### src/rtl/uart_fifo_tx_ctrl.sv
// uart_fifo_tx_ctrl: pops bytes from the UART FIFO and hands them to the byte transmitter (streaming or burst).
// Optional `define UART_TX_CTRL_TIMEOUT_EN: flushes stale sub-threshold burst data after TIMEOUT_CYCLES idle clocks.
module uart_fifo_tx_ctrl #(
  parameter int unsigned GAP_CYCLES     = 0,
  parameter int unsigned TIMEOUT_CYCLES = 1000,
  parameter int unsigned CNT_W          = 16
) (
  input  logic             clk,
  input  logic             rst,
  input  logic             en,
  input  logic             burst_mode,
  input  logic             flush,
  input  logic             fifo_empty,
  input  logic             fifo_thr_trigger,
  input  logic [7:0]       fifo_dout,
  output logic             fifo_pop,
  input  logic             tx_ready,
  output logic             tx_start,
  output logic [7:0]       tx_data,
  output logic             busy,
  output logic             drain_done,
  output logic [CNT_W-1:0] bytes_sent
);

  typedef enum logic [2:0] {
    S_IDLE,
    S_POP,
    S_CAPTURE,
    S_SEND,
    S_GAP
  } state_t;

  localparam logic [7:0] GAP_LAST = (GAP_CYCLES > 0) ? 8'(GAP_CYCLES - 1) : 8'd0;

  state_t           state_q, state_d;
  logic [7:0]       tx_data_q, tx_data_d;
  logic [CNT_W-1:0] bytes_sent_q, bytes_sent_d;
  logic             flush_pend_q, flush_pend_d;
  logic             draining_q, draining_d;
  logic [7:0]       gap_cnt_q, gap_cnt_d;
  logic             timeout_hit;
  logic             next_byte;

  always_comb begin
    state_d      = state_q;
    tx_data_d    = tx_data_q;
    bytes_sent_d = bytes_sent_q;
    draining_d   = draining_q;
    gap_cnt_d    = gap_cnt_q;
    flush_pend_d = flush_pend_q | flush | timeout_hit;
    fifo_pop     = 1'b0;
    tx_start     = 1'b0;
    drain_done   = 1'b0;
    next_byte    = 1'b0;

    case (state_q)
      S_IDLE: begin
        if (fifo_empty && (flush_pend_q || draining_q)) begin
          drain_done   = 1'b1;
          flush_pend_d = 1'b0;
          draining_d   = 1'b0;
        end else if (en && !fifo_empty &&
                     (!burst_mode || fifo_thr_trigger || flush_pend_q || draining_q)) begin
          state_d    = S_POP;
          draining_d = burst_mode | flush_pend_q | draining_q;
        end
      end
      S_POP: begin
        fifo_pop = 1'b1;
        state_d  = S_CAPTURE;
      end
      S_CAPTURE: begin
        tx_data_d = fifo_dout;
        state_d   = S_SEND;
      end
      S_SEND: begin
        tx_start = tx_ready;
        if (tx_ready) begin
          bytes_sent_d = bytes_sent_q + CNT_W'(1);
          if (GAP_CYCLES > 0) begin
            state_d   = S_GAP;
            gap_cnt_d = 8'd0;
          end else begin
            next_byte = 1'b1;
          end
        end
      end
      S_GAP: begin
        if (gap_cnt_q == GAP_LAST) next_byte = 1'b1;
        else                       gap_cnt_d = gap_cnt_q + 8'd1;
      end
      default: state_d = S_IDLE;
    endcase

    // A drain was entered only in burst/flush context and streaming always continues,
    // so burst_mode itself is not re-sampled until the FSM is back in IDLE.
    if (next_byte) begin
      state_d = (en && !fifo_empty) ? S_POP : S_IDLE;
      if (draining_q && fifo_empty) begin
        drain_done   = 1'b1;
        draining_d   = 1'b0;
        flush_pend_d = 1'b0;
      end
    end
  end

  always_ff @(posedge clk or posedge rst) begin
    if (rst) begin
      state_q      <= S_IDLE;
      tx_data_q    <= 8'd0;
      bytes_sent_q <= '0;
      flush_pend_q <= 1'b0;
      draining_q   <= 1'b0;
      gap_cnt_q    <= 8'd0;
    end else begin
      state_q      <= state_d;
      tx_data_q    <= tx_data_d;
      bytes_sent_q <= bytes_sent_d;
      flush_pend_q <= flush_pend_d;
      draining_q   <= draining_d;
      gap_cnt_q    <= gap_cnt_d;
    end
  end

`ifdef UART_TX_CTRL_TIMEOUT_EN
  localparam int unsigned TO_W = $clog2(TIMEOUT_CYCLES + 1);
  localparam logic [TO_W-1:0] TO_LAST = TO_W'(TIMEOUT_CYCLES - 1);

  logic [TO_W-1:0] to_cnt_q, to_cnt_d;
  logic            to_run;

  // Runs only while sub-threshold data sits in IDLE; any other condition restarts it.
  always_comb begin
    to_run      = (state_q == S_IDLE) && burst_mode && !fifo_empty && !fifo_thr_trigger;
    to_cnt_d    = '0;
    timeout_hit = 1'b0;
    if (to_run) begin
      if (to_cnt_q == TO_LAST) timeout_hit = 1'b1;
      else                     to_cnt_d    = to_cnt_q + TO_W'(1);
    end
  end

  always_ff @(posedge clk or posedge rst) begin
    if (rst) to_cnt_q <= '0;
    else     to_cnt_q <= to_cnt_d;
  end
`else
  logic unused_timeout_cfg;
  assign unused_timeout_cfg = ^TIMEOUT_CYCLES;
  assign timeout_hit        = 1'b0;
`endif

  assign tx_data    = tx_data_q;
  assign bytes_sent = bytes_sent_q;
  assign busy       = (state_q != S_IDLE);

endmodule

### config.mk
export PLATFORM = ihp-sg13g2
export DESIGN_NAME = uart_fifo_tx_ctrl
export DESIGN_NICKNAME = d
export VERILOG_FILES = /design/src/rtl/uart_fifo_tx_ctrl.sv
export SDC_FILE = /design/constraint.sdc
export NUM_CORES = 1
export LEC_CHECK = 0
export BUFFER_PORTS_ARGS = -buffer_cell sg13g2_buf_4
export CELL_PAD_IN_SITES_DETAIL_PLACEMENT = 1
export CELL_PAD_IN_SITES_GLOBAL_PLACEMENT = 1
export CORE_MARGIN = 24
export CORE_UTILIZATION = 40
export DETAILED_ROUTE_END_ITERATION = 10
export PLACE_DENSITY_LB_ADDON = 0.1
export SETUP_SLACK_MARGIN = 0.2
export SLEW_MARGIN = 10
export SYNTH_ARGS = -nofsm -noshare
export SYNTH_HDL_FRONTEND = slang
export SYNTH_SLANG_ARGS = --single-unit
### constraint.sdc
create_clock -name clk -period 1.6 [get_ports clk]
set_input_delay 0.48 -clock clk [delete_from_list [all_inputs] [get_ports clk]]
set_output_delay 0.48 -clock clk [all_outputs]
set_load 0.02 [all_outputs]
### ihp-sg13g2_excerpts/config.mk
# From ihp-sg13g2/config.mk (excerpt)
# The design's config.mk overrides what is set with ?=.
export DONT_USE_CELLS += \
sg13g2_lgcp_1 \
sg13g2_sighold \
sg13g2_slgcp_1 \
sg13g2_dfrbp_2
export IO_PLACER_V ?= Metal2
export IO_PLACER_H ?= Metal3
export CORE_MARGIN ?= 17.5
export PLACE_DENSITY ?= 0.65
export MIN_ROUTING_LAYER    ?= Metal2
export MAX_ROUTING_LAYER    ?= Metal5
### ihp-sg13g2_excerpts/tech.lef
# From ihp-sg13g2/lef/sg13g2_tech.lef (excerpt)
LAYER Metal2
  TYPE ROUTING ;
  DIRECTION VERTICAL ;
  PITCH 0.48 ;
  WIDTH 0.20 ;
END Metal2
LAYER Metal3
  TYPE ROUTING ;
  DIRECTION HORIZONTAL ;
  PITCH 0.42 ;
  WIDTH 0.20 ;
END Metal3
LAYER Metal4
  TYPE ROUTING ;
  DIRECTION VERTICAL ;
  PITCH 0.48 ;
  WIDTH 0.20 ;
END Metal4
LAYER Metal5
  TYPE ROUTING ;
  DIRECTION HORIZONTAL ;
  PITCH 0.42 ;
  WIDTH 0.20 ;
END Metal5
# From ihp-sg13g2/lef/sg13g2_stdcell.lef (excerpt)
SITE CoreSite
  CLASS CORE ;
  SIZE 0.48 BY 3.78 ;
END CoreSite
### ihp-sg13g2_excerpts/setRC.tcl
# From ihp-sg13g2/setRC.tcl (excerpt)
# kohm/um and pF/um, for estimates until the routed wires are extracted.
set_layer_rc -layer Metal2 -resistance 2.53519E-03 -capacitance 1.69121E-04
set_layer_rc -layer Metal3 -resistance 1.54329E-03 -capacitance 1.82832E-04
set_layer_rc -layer Metal4 -resistance 6.31424E-04 -capacitance 1.66454E-04
set_layer_rc -layer Metal5 -resistance 6.84051E-04 -capacitance 8.57431E-05
set_wire_rc -signal -resistance 2.07259E-03 -capacitance 1.73072E-04
set_wire_rc -clock -resistance 2.48603E-03 -capacitance 1.44812E-04
### ihp-sg13g2_excerpts/cells.lib
/* Parts of the Liberty data used for synthesis and timing (excerpt, values as in the source).
   Cells: for some kinds of gate, the type with the most total area after synthesis. Some cells of
   the worst setup path after layout are included. Some of that path's arcs have their delay table,
   with only the index points near the path's slews and loads. Where several tables fit an arc's
   edges, the slowest sets its delay; tables that set no delay on this path are left out. Further
   tables are examples, with their first few index points only. Other cells, attributes and tables
   are omitted. */
/* ihp-sg13g2/lib/sg13g2_stdcell_typ_1p20V_25C.lib */
library (sg13g2_stdcell_typ_1p20V_25C) {
  delay_model : table_lookup;
  capacitive_load_unit (1,pf);
  leakage_power_unit : "1pW";
  time_unit : "1ns";
  voltage_unit : "1V";
  nom_temperature : 25;
  nom_voltage : 1.2;
  operating_conditions (sg13g2_stdcell_typ_1p20V_25C) {
    process : 1;
    temperature : 25;
    voltage : 1.2;
  }
  lu_table_template (TIMING_DELAY_7x7ds1) {
    variable_1 : input_net_transition;
    variable_2 : total_output_net_capacitance;
  }
  power_lut_template (passive_POWER_7x1ds1) {
    variable_1 : input_transition_time;
  }
  cell (sg13g2_a22oi_1) {
    area : 10.8486;
    pin (Y) {
      direction : "output";
      function : "!((A1*A2)+(B1*B2))";
      max_capacitance : 0.3;
      timing () {
        related_pin : "A1";
        timing_sense : negative_unate;
        timing_type : combinational;
        when : "(A2 * B1)";
        cell_fall (TIMING_DELAY_7x7ds1) {
          index_1 ("0.0186, 0.0966");
          index_2 ("0.001, 0.0234");
          values ( \
            "0.0444888, 0.13967", \
            "0.0760862, 0.181709" \
          );
        }
      }
    }
    pin (A1) {
      direction : "input";
      capacitance : 0.00310361;
    }
    pin (A2) {
      direction : "input";
      capacitance : 0.00309569;
    }
    pin (B1) {
      direction : "input";
      capacitance : 0.00303787;
    }
    pin (B2) {
      direction : "input";
      capacitance : 0.00301539;
    }
  }
  cell (sg13g2_buf_16) {
    area : 45.36;
    pin (X) {
      direction : "output";
      function : "A";
      max_capacitance : 4.8;
      timing () {
        related_pin : "A";
        timing_sense : positive_unate;
        timing_type : combinational;
        cell_rise (TIMING_DELAY_7x7ds1) {
          index_1 ("0.0186, 0.0966");
          index_2 ("0.001, 0.3744");
          values ( \
            "0.0559696, 0.129942", \
            "0.09361, 0.168776" \
          );
        }
      }
    }
    pin (A) {
      direction : "input";
      capacitance : 0.0170499;
    }
  }
  cell (sg13g2_buf_2) {
    area : 9.072;
    pin (X) {
      direction : "output";
      function : "A";
      max_capacitance : 0.6;
      timing () {
        related_pin : "A";
        timing_sense : positive_unate;
        timing_type : combinational;
        cell_rise (TIMING_DELAY_7x7ds1) {
          index_1 ("0.0186, 0.0966, 0.174");
          index_2 ("0.001, 0.0468");
          values ( \
            "0.0560683, 0.126202", \
            "0.0935084, 0.164723", \
            "0.117733, 0.190429" \
          );
        }
      }
    }
    pin (A) {
      direction : "input";
      capacitance : 0.00261926;
    }
  }
  cell (sg13g2_buf_8) {
    area : 23.5872;
    pin (X) {
      direction : "output";
      function : "A";
      max_capacitance : 2.4;
      timing () {
        related_pin : "A";
        timing_sense : positive_unate;
        timing_type : combinational;
        cell_rise (TIMING_DELAY_7x7ds1) {
          index_1 ("0.0186, 0.0966, 0.174");
          index_2 ("0.001, 0.1872");
          values ( \
            "0.0558704, 0.128711", \
            "0.0936785, 0.167695", \
            "0.118276, 0.194256" \
          );
        }
      }
    }
    pin (A) {
      direction : "input";
      capacitance : 0.00856578;
    }
  }
  cell (sg13g2_dfrbpq_1) {
    area : 48.9888;
    cell_leakage_power : 510.516;
    pin (Q) {
      direction : "output";
      function : "IQ";
      max_capacitance : 0.3;
    }
    pin (CLK) {
      direction : "input";
      capacitance : 0.00276968;
      internal_power () {
        rise_power (passive_POWER_7x1ds1) {
          index_1 ("0.0186, 0.0966, 0.174");
          values ( \
            "0.0110468, 0.0106605, 0.0106869" \
          );
        }
      }
    }
    pin (D) {
      direction : "input";
      capacitance : 0.00141962;
    }
    pin (RESET_B) {
      direction : "input";
      capacitance : 0.00508666;
    }
    ff (IQ,IQN) {
      clear : "RESET_B'";
      clocked_on : "CLK";
      next_state : "D";
    }
  }
  cell (sg13g2_inv_2) {
    area : 7.2576;
    pin (Y) {
      direction : "output";
      function : "!(A)";
      max_capacitance : 0.6;
      timing () {
        related_pin : "A";
        timing_sense : negative_unate;
        timing_type : combinational;
        cell_rise (TIMING_DELAY_7x7ds1) {
          index_1 ("0.0966, 0.174, 0.3294");
          index_2 ("0.001, 0.0468");
          values ( \
            "0.0336635, 0.126716", \
            "0.0413265, 0.160105", \
            "0.0504743, 0.212087" \
          );
        }
      }
    }
    pin (A) {
      direction : "input";
      capacitance : 0.00567488;
    }
  }
  cell (sg13g2_mux2_1) {
    area : 18.144;
    cell_leakage_power : 246.339;
    pin (X) {
      direction : "output";
      function : "(!S*A0)+(S*A1)";
      max_capacitance : 0.3;
    }
    pin (A0) {
      direction : "input";
      capacitance : 0.00278055;
    }
    pin (A1) {
      direction : "input";
      capacitance : 0.00288461;
    }
    pin (S) {
      direction : "input";
      capacitance : 0.00505031;
    }
  }
  cell (sg13g2_nand3_1) {
    area : 9.072;
    pin (Y) {
      direction : "output";
      function : "!(A*B*C)";
      max_capacitance : 0.3;
      timing () {
        related_pin : "C";
        timing_sense : negative_unate;
        timing_type : combinational;
        cell_fall (TIMING_DELAY_7x7ds1) {
          index_1 ("0.0186, 0.0966, 0.174");
          index_2 ("0.001, 0.0234, 0.039");
          values ( \
            "0.0571511, 0.192513, 0.285443", \
            "0.0828929, 0.223763, 0.317191", \
            "0.099889, 0.250183, 0.344842" \
          );
        }
      }
    }
    pin (A) {
      direction : "input";
      capacitance : 0.00287977;
    }
    pin (B) {
      direction : "input";
      capacitance : 0.00300949;
    }
    pin (C) {
      direction : "input";
      capacitance : 0.00297917;
    }
  }
  cell (sg13g2_nor2b_2) {
    area : 12.7008;
    pin (Y) {
      direction : "output";
      function : "!(A+!B_N)";
      max_capacitance : 0.6;
      timing () {
        related_pin : "A";
        timing_sense : negative_unate;
        timing_type : combinational;
        cell_rise (TIMING_DELAY_7x7ds1) {
          index_1 ("0.0186, 0.0966, 0.174");
          index_2 ("0.001, 0.0468");
          values ( \
            "0.0307219, 0.166918", \
            "0.0513053, 0.202243", \
            "0.0617032, 0.235822" \
          );
        }
      }
    }
    pin (A) {
      direction : "input";
      capacitance : 0.00567165;
    }
    pin (B_N) {
      direction : "input";
      capacitance : 0.00268047;
    }
  }
  cell (sg13g2_xnor2_1) {
    area : 14.5152;
    cell_leakage_power : 194.767;
    pin (Y) {
      direction : "output";
      function : "!(A^B)";
      max_capacitance : 0.3;
    }
    pin (A) {
      direction : "input";
      capacitance : 0.00562179;
    }
    pin (B) {
      direction : "input";
      capacitance : 0.00508831;
    }
  }
}
Word-level counts from Yosys, hierarchy flattened --
Cells that the tools add are included.
Operators by class: $add $sub $neg 2, equality and inequality tests 7, multiplexer cells 23, bitwise gates (word level) 4, reductions and logical operators 17
Operator list (count):
- 2-to-1 mux 1 bit | 18
- adder 16 x 1 -> 16 bit, second input constant | 1
- one-hot mux 3 bit (4 select lines) | 1
- 2-to-1 mux 3 bit | 3
- adder 8 x 1 -> 8 bit, second input constant | 1
- logical NOT 8 bit | 1
- == test 3 x 2 -> 1 bit, second input constant | 2
- != test 3 bit, second input constant | 2
- logical AND 1 bit | 4
- logical OR 1 bit | 4
- AND reduction 2 bit | 2
- == test 3 x 1 -> 1 bit, second input constant | 1
- == test 3 bit, second input constant | 1
- logical NOT 3 bit | 1
- bitwise OR 1 bit | 3
- AND reduction 3 bit | 1
- nonzero test 3 bit | 1
- logical NOT 1 bit | 2
- != test 2 x 1 -> 1 bit, second input constant | 1
- one-hot mux 1 bit (2 select lines) | 1
- OR reduction 2 bit | 1
- NOT 1 bit | 1
Storage, ports and cells: register bits 37, input port bits 16, output and inout port bits 28, word-level logic and storage cells 59

Depth between registers and ports, before layout --
word-level depth 10, depth in mapped cells 5, mapped depth without buffers 5

Worst setup path before layout --
No wires, ideal clock.
kind input -> output, start point input port tx_ready, end point output port drain_done, data arrival time 1127 ps, required time 1120 ps, path slack -7 ps, cell stages on the path 4, buffers on the path 0, cells stage by stage nand3_1 -> inv_1 -> a22oi_1 -> nor2b_1
Between the ends: cells in the longest elaborated chain, start to end 3
Ends and longest elaborated chain:
- start: declaration | RTL line 17 | input logic tx_ready,
- 2-to-1 mux 1 bit | RTL line 78 | if (tx_ready) begin
- one-hot mux 1 bit (2 select lines) | RTL line 56 | case (state_q)
- 2-to-1 mux 1 bit | RTL line 97 | if (next_byte) begin
- end: declaration | RTL line 21 | output logic drain_done,
No other way between the ends.

Worst setup path after layout --
Ends and elaborated chain as after synthesis.

Use of the excerpt's cells after synthesis --
Instances and area:
- dfrbpq_1 | count 28, area 1371.7 sq um
- xnor2_1 | count 11, area 159.7 sq um
- mux2_1 | count 8, area 145.2 sq um
- nand3_1 | count 5, area 45.4 sq um
- a22oi_1 | count 1, area 10.8 sq um
- types not in the excerpt (15) | count 46, area 437.3 sq um
- total | count 99, area 2170.0 sq um

Slew, load and delay along the final worst setup path --
Loads are pin plus wire capacitance. Wire resistance can move a delay away from a plain table lookup.
Launch: kind input -> output, input arrival 0.4800 ns
Arc by arc:
- buf_16 | pins A -> X, edges rise -> rise, input wire delay 0.0003 ns, input slew 0.0006 ns, fanout 2, load 0.0100 pF, cell delay 0.0490 ns
- nand3_1 | pins C -> Y, edges rise -> fall, input wire delay 0.0002 ns, input slew 0.0157 ns, fanout 2, load 0.0130 pF, cell delay 0.1287 ns
- inv_2 | pins A -> Y, edges fall -> rise, input wire delay 0.0002 ns, input slew 0.1370 ns, fanout 2, load 0.0118 pF, cell delay 0.0628 ns
- a22oi_1 | pins A1 -> Y, edges rise -> fall, input wire delay 0.0001 ns, input slew 0.0496 ns, fanout 1, load 0.0093 pF, cell delay 0.0938 ns
- nor2b_2 | pins A -> Y, edges fall -> rise, input wire delay 0.0001 ns, input slew 0.0913 ns, fanout 2, load 0.0084 pF, cell delay 0.0740 ns
- buf_2 | pins A -> X, edges rise -> rise, input wire delay 0.0001 ns, input slew 0.0630 ns, fanout 1, load 0.0103 pF, cell delay 0.0917 ns
- buf_8 | pins A -> X, edges rise -> rise, input wire delay 0.0001 ns, input slew 0.0336 ns, fanout 1, load 0.0226 pF, cell delay 0.0715 ns
At the end point: data arrival time 1.0531 ns, required time 1.1200 ns, path slack 0.0669 ns

==> results.md <==
- Antenna viol nets, final: 0
- Register area share after synthesis: 0.632
- Pint: 0.00176 W
- Initial Utilization: 0.434
- Max-fanout violation count: 0
- WP buf/inv: 4
- Metal3 WL post-DR: 2.02 mm
- Fillers: 298
- Most common cell after layout, fill and taps aside: buf_4
- #FFs+latches synth: 28
- Post-synth cell types: 20
- CP max stage delay: 130 ps
- Root Buffer: buf_4
- Final Critical Period: 1530 ps
- First-pass GRT wire length: 6.60 mm
- Vias after detailed routing: 885
- Grt total ovfl: 0
- Diode count: 0
- Combinational share of power: 0.309
- Drt total wl: 4.48 mm
- Final Cycle Share: 0.958
- Net Switching: 0.000570 W
- FMAX: 652 MHz
- Final Hold Viols: 0
- 1st-pass router iterations: 4
- Switching share of total power: 0.244
- CTS Sinks: 28
- Worst Path Max Fanout: 2
- Final net count: 182
- Clk slew on worst S/H paths: 50 ps
- Post-Synthesis Cell Area: 2170 um2
- Share of layout cells above drive strength 1: 0.348
- CP Class: primary input to output port
- CTS Hold Bufs: 0
- Vias per cell: 5.40
- Buffers on Ports: 43
- Relative slew slack: 0.826
- Worst EP required: 1120 ps
- Yosys warning count: 1
- Drt wl/cell: 27.3 um
- Htree depth: 2
- Initial antenna violation count: 0
- Top cell type's share of synthesized area: 0.632
- Synth Flop Type: dfrbpq_1
- Tot GR Track Use: 0.0422
- Cell Chain, Critical Path: buf_16 -> nand3_1 -> inv_2 -> a22oi_1 -> nor2b_2 -> buf_2 -> buf_8
- Top sig layer: Metal3
- Clock Path Buffers: 2
- CP startpoint kind: primary input
- Crit-path leading delay family: buffers and inverters
- RSZ-0062 raised after global routing: true
- Slowest CP cell: nand3_1
- Syn Nets: 115
- Tap Cells: 0
- # setup viols final: 0
- Post-DP HPWL: 3.47 mm
- Slew @ Worst Pin: 437 ps
- Largest net degree at the start of global routing: 9
- Leak: 132 nW
- Cell Rows: 18
- Later-pin clock latency in the skew report: 190 ps
- DP Area: 2830 um2
- CP arrival: 1050 ps
- DRT iter0 DRCs: 39
- Die area: 14800 um2
- Fin Setup TNS: 0 ps
- Worst Setup End Kind: output port
- Fin. max-slew vios: 0
- CTS tree: built
- DRC violations left: 0
- Largest cells by area after synthesis: dfrbpq_1 (63%), xnor2_1 (7.4%), mux2_1 (6.7%), xor2_1 (3.3%), nor2_1 (3.0%)
- Area leader, netlist: dfrbpq_1
- CORE AREA: 5000 um2
- Num CTS Buffers: 5
- Commonest cells after routing, fill and taps aside: buf_4 (46), dfrbpq_1 (28), buf_1 (14), xnor2_1 (11)
- Hold WC Path Type: flop to flop
- Cells after Synth: 99
- Status: completed
- Sequential power share: 0.582
- Top-level I/O count: 44
- Clock power frac: 0.109
- Metal2 wire length: 2.45 mm
- Pwr dens: 758 nW/um2
- Die Span X: 122 um
- Max cap viols: 0
- Layout area overhead: 41.7%
- Avg Cell Area, Syn: 21.9 um2
- Final RePlAce weighted congestion: 0.499
- Peak VDD IR: 0.00428 V
- Die height: 122 um
- Wire length on Metal4: 0 um
- Worst Skew: 3.62 ps
- Vias in the first global route: 988
- Post-route cell area: 3080 um2
through the flow:
step / hold WS, ps / total power [W] / util / worst slack [ps] / instances
after global placement: 275 / 0.00201 / 0.566 / 111 / 146
after detailed placement: 277 / 0.00203 / 0.566 / 80.5 / 146
after floorplan: 299 / 0.00169 / - / 120 / 99
final: 286 / 0.00233 / 0.615 / 66.9 / 164
after global routing: 297 / 0.00244 / 0.615 / 21.1 / 164
after CTS: 290 / 0.00231 / 0.605 / 169 / 162
synth_stat cells (3+ instances only):
cell and number:
dfrbpq_1 28, inv_1 3, mux2_1 8, nand2_1 8, nand3_1 5, nand4_1 4, nor2_1 9, nor2b_1 4
xnor2_1 11, xor2_1 5
worst paths after layout:
| kind | from | end | slack, ps | cells after the start |
|---|---|---|---|---|
| max in group asynchronous | rst | bytes_sent[14] | 730 | 3 |
| min reg2reg | bytes_sent[15] | bytes_sent[15] | 290 | 1 |
| max reg2reg | state_q[1] | flush_pend_q | 190 | 14 |
| max | tx_ready | drain_done | 70 | 7 |
| min in group asynchronous | rst | tx_data[7] | 560 | 2 |
| min | bytes_sent[15] | bytes_sent[15] | 290 | 1 |
final cells by class:
class                      count  area, um2  share of cell area
clock buffer                   5       72.6              0.0236
timing repair buffer          61        831               0.270
inverter                       3       18.1             0.00590
sequential                    28       1370               0.446
multi-input combinational     67        782               0.254
power by group through the flow:
stage	Combinational [W]	Clock, W	Sequential [W]
after floorplan	0.000256	0	0.00143
after global placement	0.000649	0	0.00137
after detailed placement	0.000657	0	0.00137
after CTS	0.000694	0.000256	0.00136
after global routing	0.000784	0.000278	0.00138
final	0.000721	0.000253	0.00136
sequential cells by signal, summed over array words and instances, names as in the netlist:
name and cells:
draining_q 1, bytes_sent 16, tx_data 8, flush_pend_q 1, state_q 2
routing by layer:
metal | GRT usage | up-vias
Metal1 | - | 491
Metal2 | 0.106 | 394
Metal3 | 0.0672 | 0
Metal4 | 0 | 0
Metal5 | 0 | -
cells by family (layout without fill, tap and decap cells):
logic type / after synthesis / in the layout / share of synthesized area
AO/OA/AOI/OAI: 4 / 4 / 0.0175
XOR/XNOR: 16 / 16 / 0.107
buffers and inverters: 4 / 69 / 0.0109
flip-flops: 28 / 28 / 0.632
multiplexers: 8 / 8 / 0.0669
AND/OR/NAND/NOR: 39 / 39 / 0.166
repair_timing:
| item | CTS | global route |
|---|---|---|
| endpoints found under the setup margin | 1 | 6 |
| pin swaps | 0 | 2 |
| gates resized for setup | 3 | 6 |
| setup buffers | 11 | 2 |
| gates cloned | 0 | 0 |
(Power assumes the default switching activity.)
